**config.mk**
```make
export PLATFORM = ihp-sg13g2
export DESIGN_NAME = jtag_host_engine
export DESIGN_NICKNAME = d
export VERILOG_FILES = /design/src/rtl/jtag_host_engine.sv
export SDC_FILE = /design/constraint.sdc
export NUM_CORES = 1
export LEC_CHECK = 0
export ABC_AREA = 1
export CORE_ASPECT_RATIO = 0.75
export CORE_MARGIN = 24
export CORE_UTILIZATION = 45
export DETAILED_ROUTE_END_ITERATION = 10
export DONT_BUFFER_PORTS = 1
export PLACE_DENSITY = 0.63
export SYNTH_ARGS = -nofsm -noshare
export SYNTH_HDL_FRONTEND = slang
export SYNTH_SLANG_ARGS = --single-unit
```
**constraint.sdc**
```tcl
create_clock -name clk -period 3 [get_ports clk]
set_clock_uncertainty 0.2 [all_clocks]
set_input_delay 0 -clock clk [delete_from_list [all_inputs] [get_ports clk]]
set_output_delay 0 -clock clk [all_outputs]
set_load 0.02 [all_outputs]
```
**src/rtl/jtag_host_engine.sv**
```systemverilog
// -----------------------------------------------------------------------------
// jtag_host_engine
//
// JTAG host (initiator). Drives TCK/TMS/TDI toward an external TAP and samples
// TDO. Commands (RESET, IR_SCAN, DR_SCAN, IDLE) arrive on a valid/ready
// channel; captured TDO bits leave on a valid/ready response channel.
//
// Handshake rule (both channels): a transfer happens on the rising clk edge
// where valid and ready are both high. A valid side, once raised, holds its
// payload stable until that edge.
//
// Ports:
//   clk        system clock
//   trst       asynchronous, active-high reset
//   cmd_valid  command present
//   cmd_ready  engine accepts a command (only in IDLE_WAIT with no response)
//   cmd_op     00 RESET, 01 IR_SCAN, 10 DR_SCAN, 11 IDLE
//   cmd_len    shift bits for scans, TCK count for IDLE
//   cmd_data   TDI bits, LSB shifted first
//   rsp_valid  response available
//   rsp_ready  response consumed
//   rsp_data   captured TDO bits, bit i = i-th shifted bit
//   tck_o      JTAG TCK
//   tms_o      JTAG TMS
//   tdi_o      JTAG TDI
//   tdo_i      JTAG TDO
//   busy       high during the init sequence and from command accept until
//              rsp_valid rises
//   scan_count (only with JTAG_HOST_SCAN_COUNT_EN) count of completed
//              IR/DR scan response handshakes, wraps at 2^32
//
// Optional feature macro: JTAG_HOST_SCAN_COUNT_EN
//
// TCK timing: each TCK period is CLK_DIV clk cycles low then CLK_DIV cycles
// high. The edge that drops TCK (or the command-accept edge for the first
// TCK) is the start of a period; TMS/TDI change there. TDO is sampled on the
// edge that raises TCK.
// -----------------------------------------------------------------------------
module jtag_host_engine #(
  parameter int CLK_DIV = 4,
  parameter int MAX_LEN = 32,
  parameter int LEN_W   = $clog2(MAX_LEN + 1)
) (
  input  logic               clk,
  input  logic               trst,
  input  logic               cmd_valid,
  output logic               cmd_ready,
  input  logic [1:0]         cmd_op,
  input  logic [LEN_W-1:0]   cmd_len,
  input  logic [MAX_LEN-1:0] cmd_data,
  output logic               rsp_valid,
  input  logic               rsp_ready,
  output logic [MAX_LEN-1:0] rsp_data,
  output logic               tck_o,
  output logic               tms_o,
  output logic               tdi_o,
  input  logic               tdo_i,
  output logic               busy
`ifdef JTAG_HOST_SCAN_COUNT_EN
  ,
  output logic [31:0]        scan_count
`endif
);

  localparam int DIV_W = $clog2(CLK_DIV);
  localparam logic [DIV_W-1:0] DIV_LAST = DIV_W'(CLK_DIV - 1);
  localparam logic [LEN_W-1:0] LEN_MAX  = LEN_W'(MAX_LEN);
  localparam logic [LEN_W-1:0] LEN_ONE  = LEN_W'(1);

  localparam logic [1:0] OP_RESET = 2'b00;
  localparam logic [1:0] OP_IR    = 2'b01;
  localparam logic [1:0] OP_DR    = 2'b10;
  localparam logic [1:0] OP_IDLE  = 2'b11;

  typedef enum logic [2:0] {
    ST_INIT,
    ST_IDLE_WAIT,
    ST_PRE,
    ST_SHIFT,
    ST_POST,
    ST_IDLE_RUN,
    ST_RESP
  } state_t;

  state_t             state_q, state_d;
  logic [DIV_W-1:0]   div_q, div_d;
  logic [LEN_W-1:0]   bit_q, bit_d;
  logic [2:0]         step_q, step_d;
  logic [LEN_W-1:0]   len_q, len_d;
  logic [MAX_LEN-1:0] data_q, data_d;
  logic [MAX_LEN-1:0] mask_q, mask_d;
  logic [MAX_LEN-1:0] rsp_q, rsp_d;
  logic               tck_q, tck_d;
  logic               tms_q, tms_d;
  logic               tdi_q, tdi_d;
  logic               is_ir_q, is_ir_d;
  logic               init_resp_q, init_resp_d;

  logic               tck_run;
  logic               tck_rise;
  logic               tck_end;
  logic [LEN_W-1:0]   len_clamp;
  logic [2:0]         pre_last;

  // ---------------------------------------------------------------------------
  // Next-state / datapath
  // ---------------------------------------------------------------------------
  always_comb begin
    state_d     = state_q;
    div_d       = div_q;
    bit_d       = bit_q;
    step_d      = step_q;
    len_d       = len_q;
    data_d      = data_q;
    mask_d      = mask_q;
    rsp_d       = rsp_q;
    tck_d       = tck_q;
    tms_d       = tms_q;
    tdi_d       = tdi_q;
    is_ir_d     = is_ir_q;
    init_resp_d = init_resp_q;

    // Scan length clamp: 0 behaves as 1, anything above MAX_LEN saturates.
    if (cmd_len == '0) begin
      len_clamp = LEN_ONE;
    end else if (cmd_len > LEN_MAX) begin
      len_clamp = LEN_MAX;
    end else begin
      len_clamp = cmd_len;
    end

    // IR scans walk Select-DR, Select-IR, Capture-IR, Shift-IR (4 TCKs);
    // DR scans skip Select-IR (3 TCKs).
    pre_last = is_ir_q ? 3'd3 : 3'd2;

    // TCK runs in every pulse-issuing state; IDLE with a zero count issues none.
    tck_run = (state_q == ST_INIT) || (state_q == ST_PRE) ||
              (state_q == ST_SHIFT) || (state_q == ST_POST) ||
              ((state_q == ST_IDLE_RUN) && (len_q != '0));

    tck_rise = tck_run && !tck_q && (div_q == DIV_LAST);
    tck_end  = tck_run &&  tck_q && (div_q == DIV_LAST);

    if (tck_run) begin
      if (div_q == DIV_LAST) begin
        div_d = '0;
        tck_d = !tck_q;
      end else begin
        div_d = div_q + DIV_W'(1);
      end
    end

    // TDO capture: mask_q is one-hot on the bit currently being shifted.
    if (tck_rise && (state_q == ST_SHIFT) && tdo_i) begin
      rsp_d = rsp_q | mask_q;
    end

    case (state_q)
      ST_INIT: begin
        // Five TMS=1 reach Test-Logic-Reset from anywhere; the sixth (0)
        // lands in Run-Test/Idle.
        if (tck_end) begin
          if (step_q == 3'd5) begin
            step_d  = '0;
            state_d = init_resp_q ? ST_RESP : ST_IDLE_WAIT;
          end else begin
            step_d = step_q + 3'd1;
            tms_d  = (step_q < 3'd4);
          end
        end
      end

      ST_IDLE_WAIT: begin
        if (cmd_valid) begin
          rsp_d       = '0;
          mask_d      = MAX_LEN'(1);
          data_d      = cmd_data;
          bit_d       = '0;
          step_d      = '0;
          div_d       = '0;
          tck_d       = 1'b0;
          tdi_d       = 1'b0;
          is_ir_d     = 1'b0;
          init_resp_d = 1'b0;
          case (cmd_op)
            OP_RESET: begin
              state_d     = ST_INIT;
              init_resp_d = 1'b1;
              tms_d       = 1'b1;
            end
            OP_IR: begin
              state_d = ST_PRE;
              is_ir_d = 1'b1;
              len_d   = len_clamp;
              tms_d   = 1'b1;
            end
            OP_DR: begin
              state_d = ST_PRE;
              len_d   = len_clamp;
              tms_d   = 1'b1;
            end
            default: begin
              state_d = ST_IDLE_RUN;
              len_d   = cmd_len;
              tms_d   = 1'b0;
            end
          endcase
        end
      end

      ST_PRE: begin
        if (tck_end) begin
          if (step_q == pre_last) begin
            state_d = ST_SHIFT;
            step_d  = '0;
            bit_d   = '0;
            tms_d   = (len_q == LEN_ONE);
            tdi_d   = data_q[0];
          end else begin
            step_d = step_q + 3'd1;
            tms_d  = is_ir_q && (step_q == 3'd0);
          end
        end
      end

      ST_SHIFT: begin
        if (tck_end) begin
          if (bit_q == (len_q - LEN_ONE)) begin
            // Last shift used TMS=1 (Exit1); next is Update (TMS=1).
            state_d = ST_POST;
            step_d  = '0;
            tms_d   = 1'b1;
            tdi_d   = 1'b0;
          end else begin
            bit_d  = bit_q + LEN_ONE;
            mask_d = mask_q << 1;
            data_d = data_q >> 1;
            tdi_d  = data_d[0];
            tms_d  = ((bit_q + LEN_ONE) == (len_q - LEN_ONE));
          end
        end
      end

      ST_POST: begin
        if (tck_end) begin
          if (step_q == 3'd1) begin
            state_d = ST_RESP;
            step_d  = '0;
          end else begin
            step_d = 3'd1;
            tms_d  = 1'b0;
          end
        end
      end

      ST_IDLE_RUN: begin
        if (len_q == '0) begin
          state_d = ST_RESP;
        end else if (tck_end) begin
          if (bit_q == (len_q - LEN_ONE)) begin
            state_d = ST_RESP;
          end else begin
            bit_d = bit_q + LEN_ONE;
          end
        end
      end

      ST_RESP: begin
        if (rsp_ready) begin
          state_d = ST_IDLE_WAIT;
        end
      end

      default: begin
        state_d = ST_INIT;
      end
    endcase
  end

  // ---------------------------------------------------------------------------
  // State register
  // ---------------------------------------------------------------------------
  always_ff @(posedge clk or posedge trst) begin
    if (trst) begin
      state_q     <= ST_INIT;
      div_q       <= '0;
      bit_q       <= '0;
      step_q      <= '0;
      len_q       <= '0;
      data_q      <= '0;
      mask_q      <= '0;
      rsp_q       <= '0;
      tck_q       <= 1'b0;
      tms_q       <= 1'b1;
      tdi_q       <= 1'b0;
      is_ir_q     <= 1'b0;
      init_resp_q <= 1'b0;
    end else begin
      state_q     <= state_d;
      div_q       <= div_d;
      bit_q       <= bit_d;
      step_q      <= step_d;
      len_q       <= len_d;
      data_q      <= data_d;
      mask_q      <= mask_d;
      rsp_q       <= rsp_d;
      tck_q       <= tck_d;
      tms_q       <= tms_d;
      tdi_q       <= tdi_d;
      is_ir_q     <= is_ir_d;
      init_resp_q <= init_resp_d;
    end
  end

  assign cmd_ready = (state_q == ST_IDLE_WAIT);
  assign rsp_valid = (state_q == ST_RESP);
  assign busy      = (state_q != ST_IDLE_WAIT) && (state_q != ST_RESP);
  assign rsp_data  = rsp_q;
  assign tck_o     = tck_q;
  assign tms_o     = tms_q;
  assign tdi_o     = tdi_q;

`ifdef JTAG_HOST_SCAN_COUNT_EN
  // Counts scan responses only; RESET and IDLE handshakes are ignored.
  logic        is_scan_q;
  logic [31:0] scan_cnt_q;

  always_ff @(posedge clk or posedge trst) begin
    if (trst) begin
      is_scan_q  <= 1'b0;
      scan_cnt_q <= '0;
    end else begin
      if ((state_q == ST_IDLE_WAIT) && cmd_valid) begin
        is_scan_q <= (cmd_op == OP_IR) || (cmd_op == OP_DR);
      end
      if ((state_q == ST_RESP) && rsp_ready && is_scan_q) begin
        scan_cnt_q <= scan_cnt_q + 32'd1;
      end
    end
  end

  assign scan_count = scan_cnt_q;
`endif

endmodule

```
Word level (Yosys, flattened, before mapping). Index checks and enable logic that the tools add are counted.

Bits in registers: 121. Word-level logic and storage cells: 163. Bits of input ports: 45. Output and inout bits: 38.

Eq/ne operators: 33. Order comparisons: 2. Reduce and logical (&&, ||, !) cells: 34. Add/subtract/negate cells: 4. Bitwise operators: 2. Mux-type cells: 75.

Operators by type and width (count): 32-bit 2-to-1 mux (9); 32-bit case mux with 2 select lines (2); 3-bit 2-to-1 mux (22); 6-bit 2-to-1 mux (8); 32-bit bitwise OR (1); 6-bit case mux with 4 select lines (1); 1-bit 2-to-1 mux (23); 3-bit case mux with 7 select lines (1); 2-bit inequality test (second input constant) (9); 3-bit case mux with 5 select lines (1); 3-bit == test (second input constant) (4); 6-bit == test (2); 6-bit logical NOT (2); 6-bit case mux with 2 select lines (1); 12-bit AND reduction (1); 2-bit by 1-bit inequality test with 1-bit output (second input constant) (5); 5-bit AND reduction (2); 1-bit logical AND (9); 2-bit 2-to-1 mux (4); 8-bit AND reduction (1); 7-bit AND reduction (1); 6-bit by 1-bit adder with 6-bit output (second input constant) (1); 3-bit by 1-bit == test with 1-bit output (second input constant) (2); 3-bit by 2-bit == test with 1-bit output (second input constant) (2); 30 further kinds (36).

Depth between registers and ports, before layout. Gate-level depths: netlist (run 1).

Depth after elaboration: 12. Depth in mapped cells: 15. Gate-level depth less buffers: 13.

Least setup slack after synthesis (run 1). No wires, ideal clock.

Path type: register -> register. Start: register len_q[1]. End: register data_q[1]. Path slack: 1.398 ns. Data arrival time: 1.276 ns. Stages on the path, launching flop included: 15. Path buffers: 3. Cells stage by stage: dfrbpq_1 nor2_2 nand3_1 nand2_2 nand2_2 nand2_1 nand3_1 nor2b_2 nor2_1 nand2_1 nand2_1 buf_8 buf_16 buf_8 o21ai_1.

Word-level cells in the longest chain between the ends: 7. Elaborated cells between the ends (all ways): 10. Classes of those cells: add/sub: 1; eq/ne: 3; reduce/logical: 6.

RTL lines: start, declared (RTL line 89) `logic [LEN_W-1:0] len_q, len_d;`; start signal, assigned (RTL line 303) `len_q <= len_d;`; branches (longest 6 deep; another with 6-bit by 1-bit subtractor with 6-bit output); 4-bit AND reduction (no line) (*); end signal, assigned (RTL line 304) `data_q <= data_d;`; end, declared (RTL line 90) `logic [MAX_LEN-1:0] data_q, data_d;`.

Every way passes the cells marked *. A chain may end at the register's enable or synchronous reset.

Worst setup path in the final report (run 1).
Start: register state_q[1]. End: register len_q[4].

Word-level cells in the longest chain between the ends: 2.

RTL lines: start, declared (RTL line 85) `state_t state_q, state_d;`; start signal, assigned (RTL line 299) `state_q <= state_d;`; 3-bit by 1-bit == test with 1-bit output; named net cmd_ready (RTL line 47) `output logic cmd_ready,`; 3-bit AND reduction (no line).

The timed path passes the listed nets, and every way through them passes these cells.

==> qor.csv, run 1 <==
metric;value;unit
Inserted Diodes;0;
WL per Instance;23.4;µm
max-fanout violation count;1;
Via-to-Cell Ratio;5.78;
post-CTS setup buffers;0;
fin crit share;0.885;
final non-filler cell total;933;
commonest cells in the netlist;nand2_1 (146), nor2_1 (136), dfrbpq_1 (121);
final setup violation count;0;
Mapped Cells;775;
Synth Warn #;1;
Area Growth Syn to Fin;24.8;%
Synth Register Bits;121;
status;finished with violations;
CP Cell Sequence;inv_2 > nand2_2 > nor2_2 > nand2_1 > nor2_2 > inv_1 > a21oi_1 > nand2_1 > dlygate4sd3_1 > o21ai_1 > dlygate4sd3_1;
syn nets;820;
placed wire-length estimate;15.9;mm
DIE HEIGHT;185;µm
Comb pwr share;0.203;
R2R depth;11;
Layout fillers;1271;
Cell Int Power;4.76;mW
Ports;83;
GRT overflow;0;
Synth Cell Area;11200;µm²
Total Routed Length;21.8;mm
delay of the slowest critical-path stage;0.41;ns
Slew @ Worst Pin;0.399;ns
Tap Cells;0;
GPL Wtd Cong;0.509;
CTS clock-pin slew for the worst setup and hold paths;0.02;ns
failing checks;fanout limit;
nets;973;
Iter 0 DRT Violations;271;
all-layer global routing usage;0.0703;
setup slack, reg-to-reg;0.34;ns
Final Hold Fails;0;
number of remaining DRC errors;0;
most frequent cell after synthesis;nand2_1;
RSZ-0062 raised after global routing;no;
PD cells;447;nW/µm²
Synth area leaders;dfrbpq_1 (53%), nand2_1 (9.4%), nor2_1 (8.8%);
Clk network pwr share;0.353;
Hold Path Class;in2reg;
Reg power frac;0.444;
min Tclk post-route;2.66;ns
WHS Endpoint;data_q[9]$_DFFE_PP0P_;
P_sw;1.50;mW
HP Start;cmd_data[9];
total power;6.26;mW
switch share;0.240;
WHS Path Cells;5;
Max clock buf depth;3;
PortBufs;0;
Worst-Skew Late Latency;0.36;ns
Worst EP arrival;2.69;ns
leakage power;731;nW
Initial Utilization;0.466;
clk sink count;121;
CTS buffer count;49;
largest net degree at the start of global routing;17;
CP max FO;8;
Slew Viols, Final;0;
Synth area leader;dfrbpq_1;
Core Region;24100;µm²
Die W;230;µm
critical path launch point type;register;
Root Driver;buf_8;
hold_ws;0.0242;ns
row cnt;35;
post-synth top area share;0.528;
H-tree levels;5;
Final ANT Viol Nets;0;
Placed Cells;803;
R2R Path End;len_q[4]$_DFFE_PP0P_;
CP Capture Type;register;
layout cell share with drive strength beyond 1;0.0729;
worst path required time;3.03;ns
Yosys cell types;29;
area of the die;42500;µm²
post-synthesis sequential area ratio;0.528;
DR pass1 iterations;4;
setup TNS;0;ns
FF-to-FF Start;state_q[1]$_DFFE_PP0P_;
Critical-path top delay cell;dlygate4sd3_1;
CTS tree;built;
Top FF cell, synth;dfrbpq_1;
VDD IR max;6530;µV
Syn Area/Cell;14.5;µm²
Max-cap violations;0;
initial antenna violation count;0;
first-pass GRT wire length;35.1;mm
CP Class;reg2reg;
Vias;5389;
slew margin rel.;0.841;
Fmax;377;MHz
vias in the first global route;5485;
## per-stage QoR
| step | utilization | worst slack [ns] | instance area, µm² |
|---|---|---|---|
| global route | 0.582 | 0.177 | 14000 |
| floorplan | - | 0.520 | 11200 |
| finish | 0.582 | 0.345 | 14000 |
| detailed placement | 0.468 | 0.811 | 11300 |
| CTS | 0.582 | 0.424 | 14000 |
| global placement | 0.468 | 0.907 | 11300 |
## layout make-up
| cell class | count | area (µm²) | area share |
|---|---|---|---|
| Sequential cell | 121 | 5930 | 0.423 |
| Multi-Input combinational cell | 519 | 4320 | 0.308 |
| Timing Repair Buffer | 138 | 1680 | 0.120 |
| Clock buffer | 49 | 1500 | 0.107 |
| Inverter | 99 | 541 | 0.0386 |
| Clock inverter | 7 | 38.1 | 0.00272 |
## repair_timing
item / in CTS / in global routing
endpoints found under the hold margin: 93 / 0
hold buffers: 74 / 0
resized for setup: 0 / 0
## cell families (layout without fill, tap and decap cells)
| kind of cell | Yosys count | in the layout | synth area share |
|---|---|---|---|
| multiplexers | 1 | 1 | 0.00162 |
| AO/OA/AOI/OAI | 150 | 150 | 0.122 |
| flip-flops | 121 | 121 | 0.528 |
| AND/OR/NAND/NOR | 357 | 357 | 0.247 |
| buffers and inverters | 135 | 293 | 0.0869 |
| XOR/XNOR | 11 | 11 | 0.0142 |
## placed cells by master, fill, tap and decap left out, types with 6 or more instances in the layout
| cell | instances |
|---|---|
| nand2_2 | 8 |
| buf_16 | 16 |
| nand3_1 | 37 |
| xnor2_1 | 7 |
| nor2b_1 | 6 |
| dfrbpq_1 | 121 |
| buf_8 | 33 |
| nand2_1 | 146 |
| inv_1 | 105 |
| a21oi_1 | 73 |
| nor2_1 | 136 |
| dlygate4sd3_1 | 74 |
| o21ai_1 | 75 |
| nor2_2 | 6 |
| buf_1 | 62 |
## worst max-delay path by stage
| stage | startpoint | endpoint | slack [ns] | cells past startpoint |
|---|---|---|---|---|
| 3_3_place_gp | len_q[1]$_DFFE_PP0P_ | mask_q[23]$_DFFE_PP0P_ | 0.91 | 16 |
| 6_report | state_q[1]$_DFFE_PP0P_ | len_q[4]$_DFFE_PP0P_ | 0.34 | 11 |
| 3_5_place_dp | len_q[1]$_DFFE_PP0P_ | mask_q[22]$_DFFE_PP0P_ | 0.81 | 16 |
| 4_1_cts | state_q[1]$_DFFE_PP0P_ | len_q[0]$_DFFE_PP0P_ | 0.42 | 11 |
| 2_1_floorplan | trst | bit_q[0]$_DFFE_PP0P_ | 0.52 | 1 |
| 5_1_grt | state_q[1]$_DFFE_PP0P_ | len_q[4]$_DFFE_PP0P_ | 0.18 | 11 |
## critical path, delay by kind of cell (launching register included)
kind                   cells  cell delay, ns
DFF                        1            0.21
AOI/OAI and AO/OA          2            0.22
and+or+nand+nor            5            0.95
buffers and inverters      4            0.95
## power by group through the flow
| stage | registers (mW) | logic (mW) | clock network (mW) |
|---|---|---|---|
| after floorplan | 2.75 | 0.902 | 0 |
| after global placement | 2.78 | 1.05 | 0 |
| after detailed placement | 2.79 | 1.07 | 0 |
| after CTS | 2.78 | 1.25 | 2.23 |
| after global routing | 2.80 | 1.43 | 2.32 |
| final | 2.78 | 1.27 | 2.21 |
## registers in the layout (all words and copies together) (netlist names)
register	flops
bit_q	6
data_q	32
div_q	2
init_resp_q	1
is_ir_q	1
len_q	6
mask_q	32
rsp_data	32
state_q	3
step_q	3
tck_o	1
tdi_o	1
tms_o	1
## metal layers
metal	global-route usage	wire length, µm	share of wire
Metal5	0	41	0.0019
Metal4	0	453	0.021
Metal3	0.120	10100	0.46
Metal2	0.166	11200	0.51
No activity file was read; power rests on OpenSTA's default activity.
==> run 2, diff against run 1 <==
--- a/config.mk
+++ b/config.mk
@@ -6,9 +6,10 @@
 export NUM_CORES = 1
 export LEC_CHECK = 0
 export ABC_AREA = 1
-export CORE_ASPECT_RATIO = 0.75
+export CORE_ASPECT_RATIO = 0.9
 export CORE_MARGIN = 24
 export CORE_UTILIZATION = 45
+export CTS_CLUSTER_DIAMETER = 200
 export DETAILED_ROUTE_END_ITERATION = 10
 export DONT_BUFFER_PORTS = 1
 export PLACE_DENSITY = 0.63
==> run 2 against run 1 <==
The run still ends with fanout limit unresolved. First-iteration DRC count shrank 10%. Routed wire length rose by 1.8%. Sequential power hardly changed. Non-clock buffer count rose by 5. Sequential share of layout area is 0.19 points lower. Global-route usage rose by 0.18 points. Via count increased by 1.9%. Power up 0.42%. Highest routed layer is now Metal4.
==> qor.csv, run 2 (same netlist as run 1, synthesis figures left out) <==
metric;value;unit;change
Final ANT Viol Nets;0;;unchanged
fin crit share;0.880;;-0.00559
vias in the first global route;5621;;+2.5%
critical path launch point type;register;;
Worst-Skew Late Latency;0.36;ns;about the same
Ports;83;;unchanged
WL Metal4;842;µm;+86%
DIE HEIGHT;198;µm;+7.1%
min Tclk post-route;2.64;ns;-0.0168 ns
WL Metal3;9.73;mm;-3.6%
failing checks;fanout limit;;
layout cell share with drive strength beyond 1;0.0725;;-0.000389
Slew @ Worst Pin;0.380;ns;-0.0194 ns
number of remaining DRC errors;0;;unchanged
CP Capture Type;register;;
final non-filler cell total;938;;+0.54%
Critical-path top delay cell;dlygate4sd3_1;;
Post-Place Cell Area;11300;µm²;+0.13%
Final Util;0.590;;+0.00784
Total Routed Length;22.2;mm;+1.8%
CTS buffer count;49;;unchanged
placed wire-length estimate;16.0;mm;+0.92%
CP Cell Sequence;nand2_2 > nor2_2 > nand2_1 > buf_1 > nor2_2 > inv_1 > a21oi_1 > nand2_1 > dlygate4sd3_1 > o21ai_1 > dlygate4sd3_1;;
worst path required time;3.04;ns;about the same
Area Growth Syn to Fin;25.4;%;
Via-to-Cell Ratio;5.85;;+1.3%
total power;6.28;mW;+0.42%
all-layer global routing usage;0.0721;;+0.00177
Final Hold Fails;0;;unchanged
FF-to-FF Start;state_q[0]$_DFFE_PP0P_;;
post-CTS resize count;0;;unchanged
max-fanout violation count;1;;unchanged
leakage power;711;nW;-2.7%
final setup violation count;0;;unchanged
Max-cap violations;0;;unchanged
setup TNS;0;ns;unchanged
Sequential Area;5930;µm²;unchanged
first-pass GRT wire length;35.8;mm;+2.2%
Root Driver;buf_8;;
Core Region;23900;µm²;-0.88%
HP Start;cmd_data[13];;
DR pass1 iterations;5;;+1
H-tree levels;5;;unchanged
final worst slack;0.361;ns;+0.0168 ns
CTS tree;built;;
row cnt;38;;+8.6%
top routing layer in use;Metal4;;
Die W;214;µm;-6.9%
Design Area, Final;14100;µm²;+0.45%
PortBufs;0;;unchanged
Worst EP arrival;2.68;ns;about the same
Placed Cells;805;;+0.25%
WL per Instance;23.7;µm;+1.3%
Vias;5489;;+1.9%
Layout fillers;1250;;-1.7%
initial antenna violation count;0;;unchanged
post-CTS setup buffers;0;;unchanged
Initial Utilization;0.470;;+0.00415
CP max FO;8;;unchanged
CTS clock-pin slew for the worst setup and hold paths;0.02;ns;about the same
Multi-input gate area;4320;µm²;unchanged
GPL Wtd Cong;0.531;;+4.4%
Iter 0 DRT Violations;243;;-10%
nets;978;;+0.51%
status;finished with violations;;
delay of the slowest critical-path stage;0.42;ns;about the same
crit path launch;state_q[0]$_DFFE_PP0P_;;
Max clock buf depth;3;;unchanged
Inserted Diodes;0;;unchanged
area of the die;42400;µm²;-0.32%
Hold Path Class;in2reg;;
hold_ws;0.0178;ns;-0.00638 ns
VDD IR max;5290;µV;-19%
wl on Metal2;11.6;mm;+3.7%
clk sink count;121;;unchanged
GRT overflow;0;;unchanged
Tap Cells;0;;unchanged
most frequent cells in the layout;nand2_1 (146), nor2_1 (136), dfrbpq_1 (121);;
PD cells;447;nW/µm²;about the same
CP Class;reg2reg;;
most common cell after layout, fill and taps aside;nand2_1;;
post-place setup slack;0.810;ns;-0.00132 ns
RSZ-0062 raised after global routing;no;;
Slew Viols, Final;0;;unchanged
slew margin rel.;0.849;;+0.00775
Fmax;379;MHz;+0.64%
largest net degree at the start of global routing;17;;unchanged
run 2: final cells by class:
type                    count  share of cell area
inverters                  99              0.0384
clock buffers              49               0.107
repair buffers            143               0.124
clock inverters             7             0.00271
flip-flops and latches    121               0.421
multi-input cells         519               0.307
run 2: report_power, final:
| part | internal, mW | switching, mW |
|---|---|---|
| combinational | 0.556 | 0.746 |
| clock | 1.58 | 0.623 |
| sequential | 2.65 | 0.121 |
run 2: layer usage:
metal / vias up / GRT usage
Metal5: - / 0
Metal4: 0 / 0.000518
Metal3: 136 / 0.117
Metal2: 2483 / 0.177
Metal1: 2870 / -
run 2: path summary, 6_finish.rpt:
path	to	slack [ns]	cells past startpoint
min in group asynchronous	mask_q[7]$_DFFE_PP0P_	0.20	3
max reg2reg	len_q[1]$_DFFE_PP0P_	0.36	11
max in group asynchronous	data_q[12]$_DFFE_PP0P_	1.74	5
min	data_q[13]$_DFFE_PP0P_	0.02	5
max	len_q[1]$_DFFE_PP0P_	0.36	11
min reg2reg	data_q[10]$_DFFE_PP0P_	0.10	2
run 2: repair_timing:
item / 4_1_cts / 5_1_grt
endpoints found under the hold margin: 108 / 0
setup endpoints to repair: 0 / 0
hold buffers: 77 / 0
run 2: worst max-delay path: cells and delay by family, from the launching register on:
family / cells / cell delay [ns]
AO/OA/AOI/OAI: 2 / 0.23
buffers and inverters: 4 / 1.04
flip-flops: 1 / 0.26
AND/OR/NAND/NOR: 5 / 0.79
==> run 3, diff against run 2 <==
==> constraint.sdc (replaced) <==
create_clock -name clk -period 3 [get_ports clk]
set_clock_uncertainty 0.2 [all_clocks]
set_input_delay 0 -clock clk [delete_from_list [all_inputs] [get_ports clk]]
set_output_delay 0 -clock clk [all_outputs]
set_load 0.05 [all_outputs]
==> run 3 against run 2 <==
The run still ends with fanout limit unresolved. Via count down 0.49%. Fmax is 5.7% lower. Final cell count down 0.64%. Critical endpoint is now len_q[2]$_DFFE_PP0P_. Non-clock buffer count shrank 6. Setup slack got worse by 0.16 ns. Power is 0.24% lower. Combinational power about the same. Highest routed layer is now Metal5. Largest cell class unchanged. Sequential power about the same.
==> qor.csv, run 3 (same netlist as run 1, synthesis figures left out) <==
metric;value;unit;change
min Tclk post-route;2.80;ns;+0.160 ns
status;finished with violations;;
Root Driver;buf_8;;
max-fanout violation count;1;;unchanged
Area Growth Syn to Fin;24.6;%;
failing checks;fanout limit;;
WL per Instance;23.8;µm;+0.66%
Core Region;23900;µm²;unchanged
DIE HEIGHT;198;µm;unchanged
CP Capture Type;register;;
number of remaining DRC errors;0;;unchanged
GRT overflow;0;;unchanged
CTS buffer count;49;;unchanged
nets;972;;-0.61%
initial antenna violation count;0;;unchanged
RSZ-0062 raised after global routing;no;;
Max-cap violations;0;;unchanged
HP Start;cmd_data[6];;
largest net degree at the start of global routing;17;;unchanged
all-layer global routing usage;0.0723;;+0.000230
PortBufs;0;;unchanged
VDD IR max;15800;µV;+200%
Reg power frac;0.444;;+0.002
final non-filler cell total;932;;-0.64%
Inserted Diodes;0;;unchanged
crit path launch;state_q[1]$_DFFE_PP0P_;;
Slew Viols, Final;0;;unchanged
CTS clock-pin slew for the worst setup and hold paths;0.03;ns;about the same
Iter 0 DRT Violations;206;;-15%
Ports;83;;unchanged
row cnt;38;;unchanged
Worst EP arrival;2.84;ns;+0.16 ns
Placed Cells;803;;-0.25%
Fmax;357;MHz;-5.7%
switch share;0.246;;+0.00864
Final ANT Viol Nets;0;;unchanged
most common cell after layout, fill and taps aside;nand2_1;;
GPL Wtd Cong;0.523;;-1.5%
setup TNS;0;ns;unchanged
Die W;214;µm;unchanged
Hold Path Class;in2reg;;
first-pass GRT wire length;36.0;mm;+0.54%
Vias;5462;;-0.49%
Clk network pwr share;0.353;;+0.002
worst path required time;3.04;ns;about the same
CTS tree;built;;
area of the die;42400;µm²;unchanged
post-CTS resize count;0;;unchanged
Total Routed Length;22.2;mm;about the same
fin crit share;0.933;;+0.0534
CP Class;reg2reg;;
Comb pwr share;0.203;;-0.004
CP max FO;8;;unchanged
placed wire-length estimate;16.2;mm;+1.1%
Tap Cells;0;;unchanged
Layout fillers;1285;;+2.8%
Via-to-Cell Ratio;5.86;;+0.15%
FF-to-FF Start;state_q[1]$_DFFE_PP0P_;;
final setup violation count;0;;unchanged
clk sink count;121;;unchanged
Slew @ Worst Pin;0.522;ns;+0.143 ns
Initial Utilization;0.470;;unchanged
Final Hold Fails;0;;unchanged
Cell Int Power;4.73;mW;-1.4%
Worst-Skew Late Latency;0.36;ns;about the same
P_sw;1.54;mW;+3.4%
H-tree levels;5;;unchanged
leakage power;708;nW;-0.39%
most frequent cells in the layout;nand2_1 (146), nor2_1 (136), dfrbpq_1 (121);;
slew margin rel.;0.792;;-0.0569
vias in the first global route;5571;;-0.89%
Max clock buf depth;3;;unchanged
DR pass1 iterations;4;;-1
PD cells;448;nW/µm²;+0.35%
layout cell share with drive strength beyond 1;0.0708;;-0.00168
critical path launch point type;register;;
## run 3: cell count changes in the layout (fill, tap and decap cells not counted), sizes merged
cell	delta
dlygate4sd3	-4
buf	-2
## run 3: final timing paths
check | cells past startpoint | to | slack [ns]
min | 5 | data_q[6]$_DFFE_PP0P_ | 0.02
max | 11 | len_q[2]$_DFFE_PP0P_ | 0.20
min reg2reg | 2 | tms_o$_DFFE_PP1P_ | 0.10
min in group asynchronous | 2 | rsp_data[0]$_DFF_PP0_ | 0.09
max in group asynchronous | 5 | bit_q[1]$_DFFE_PP0P_ | 1.67
max reg2reg | 11 | len_q[2]$_DFFE_PP0P_ | 0.20
## run 3: layout make-up
| class | instances | area, µm² | share of cell area |
|---|---|---|---|
| sequential | 121 | 5930 | 0.424 |
| clock inverter | 7 | 38.1 | 0.00272 |
| inverter | 99 | 541 | 0.0387 |
| clock buffer | 49 | 1500 | 0.108 |
| multi-input combinational | 519 | 4320 | 0.309 |
| timing repair buffer | 137 | 1660 | 0.118 |
## run 3: critical path, cell delays in order, from the launching register on
cell and delay (ns):
dfrbpq_1 0.21, inv_2 0.07, nand2_2 0.08, nor2_2 0.30, nand2_1 0.34, nor2_2 0.27, inv_1 0.07, a21oi_1 0.17
nand2_1 0.10, dlygate4sd3_1 0.43, o21ai_1 0.05, dlygate4sd3_1 0.39
## run 3: stage by stage
stage / area [µm²] / setup WS [ns] / util / total power [mW] / hold slack [ns]
final: 14000 / 0.201 / 0.586 / 6.27 / 0.0154
after global routing: 14000 / 0.00998 / 0.586 / 6.56 / 0.0187
after CTS: 14000 / 0.259 / 0.586 / 6.27 / 0.000169
after detailed placement: 11200 / 0.735 / 0.472 / 3.90 / -0.0889
after global placement: 11200 / 0.877 / 0.472 / 3.87 / -0.0958
after floorplan: 11200 / 0.520 / - / 3.70 / -0.101
## run 3: routing by layer
metal,vias up,track usage,wire (µm)
Metal1,2858,-,-
Metal2,2493,0.182,12200
Metal3,109,0.114,9490
Metal4,2,0.000518,551
Metal5,-,0,3
## run 3: what timing repair did
| item | CTS | global route |
|---|---|---|
| setup buffers | 0 | 0 |
| endpoints found under the hold margin | 105 | 0 |
| hold buffers | 73 | 0 |
## run 3: power by group through the flow
stage / Clock, mW / Sequential (mW) / Combinational (mW)
finish: 2.21 / 2.78 / 1.27
global route: 2.32 / 2.81 / 1.43
CTS: 2.23 / 2.79 / 1.25
detailed placement: 0 / 2.80 / 1.10
global placement: 0 / 2.80 / 1.08
floorplan: 0 / 2.77 / 0.927
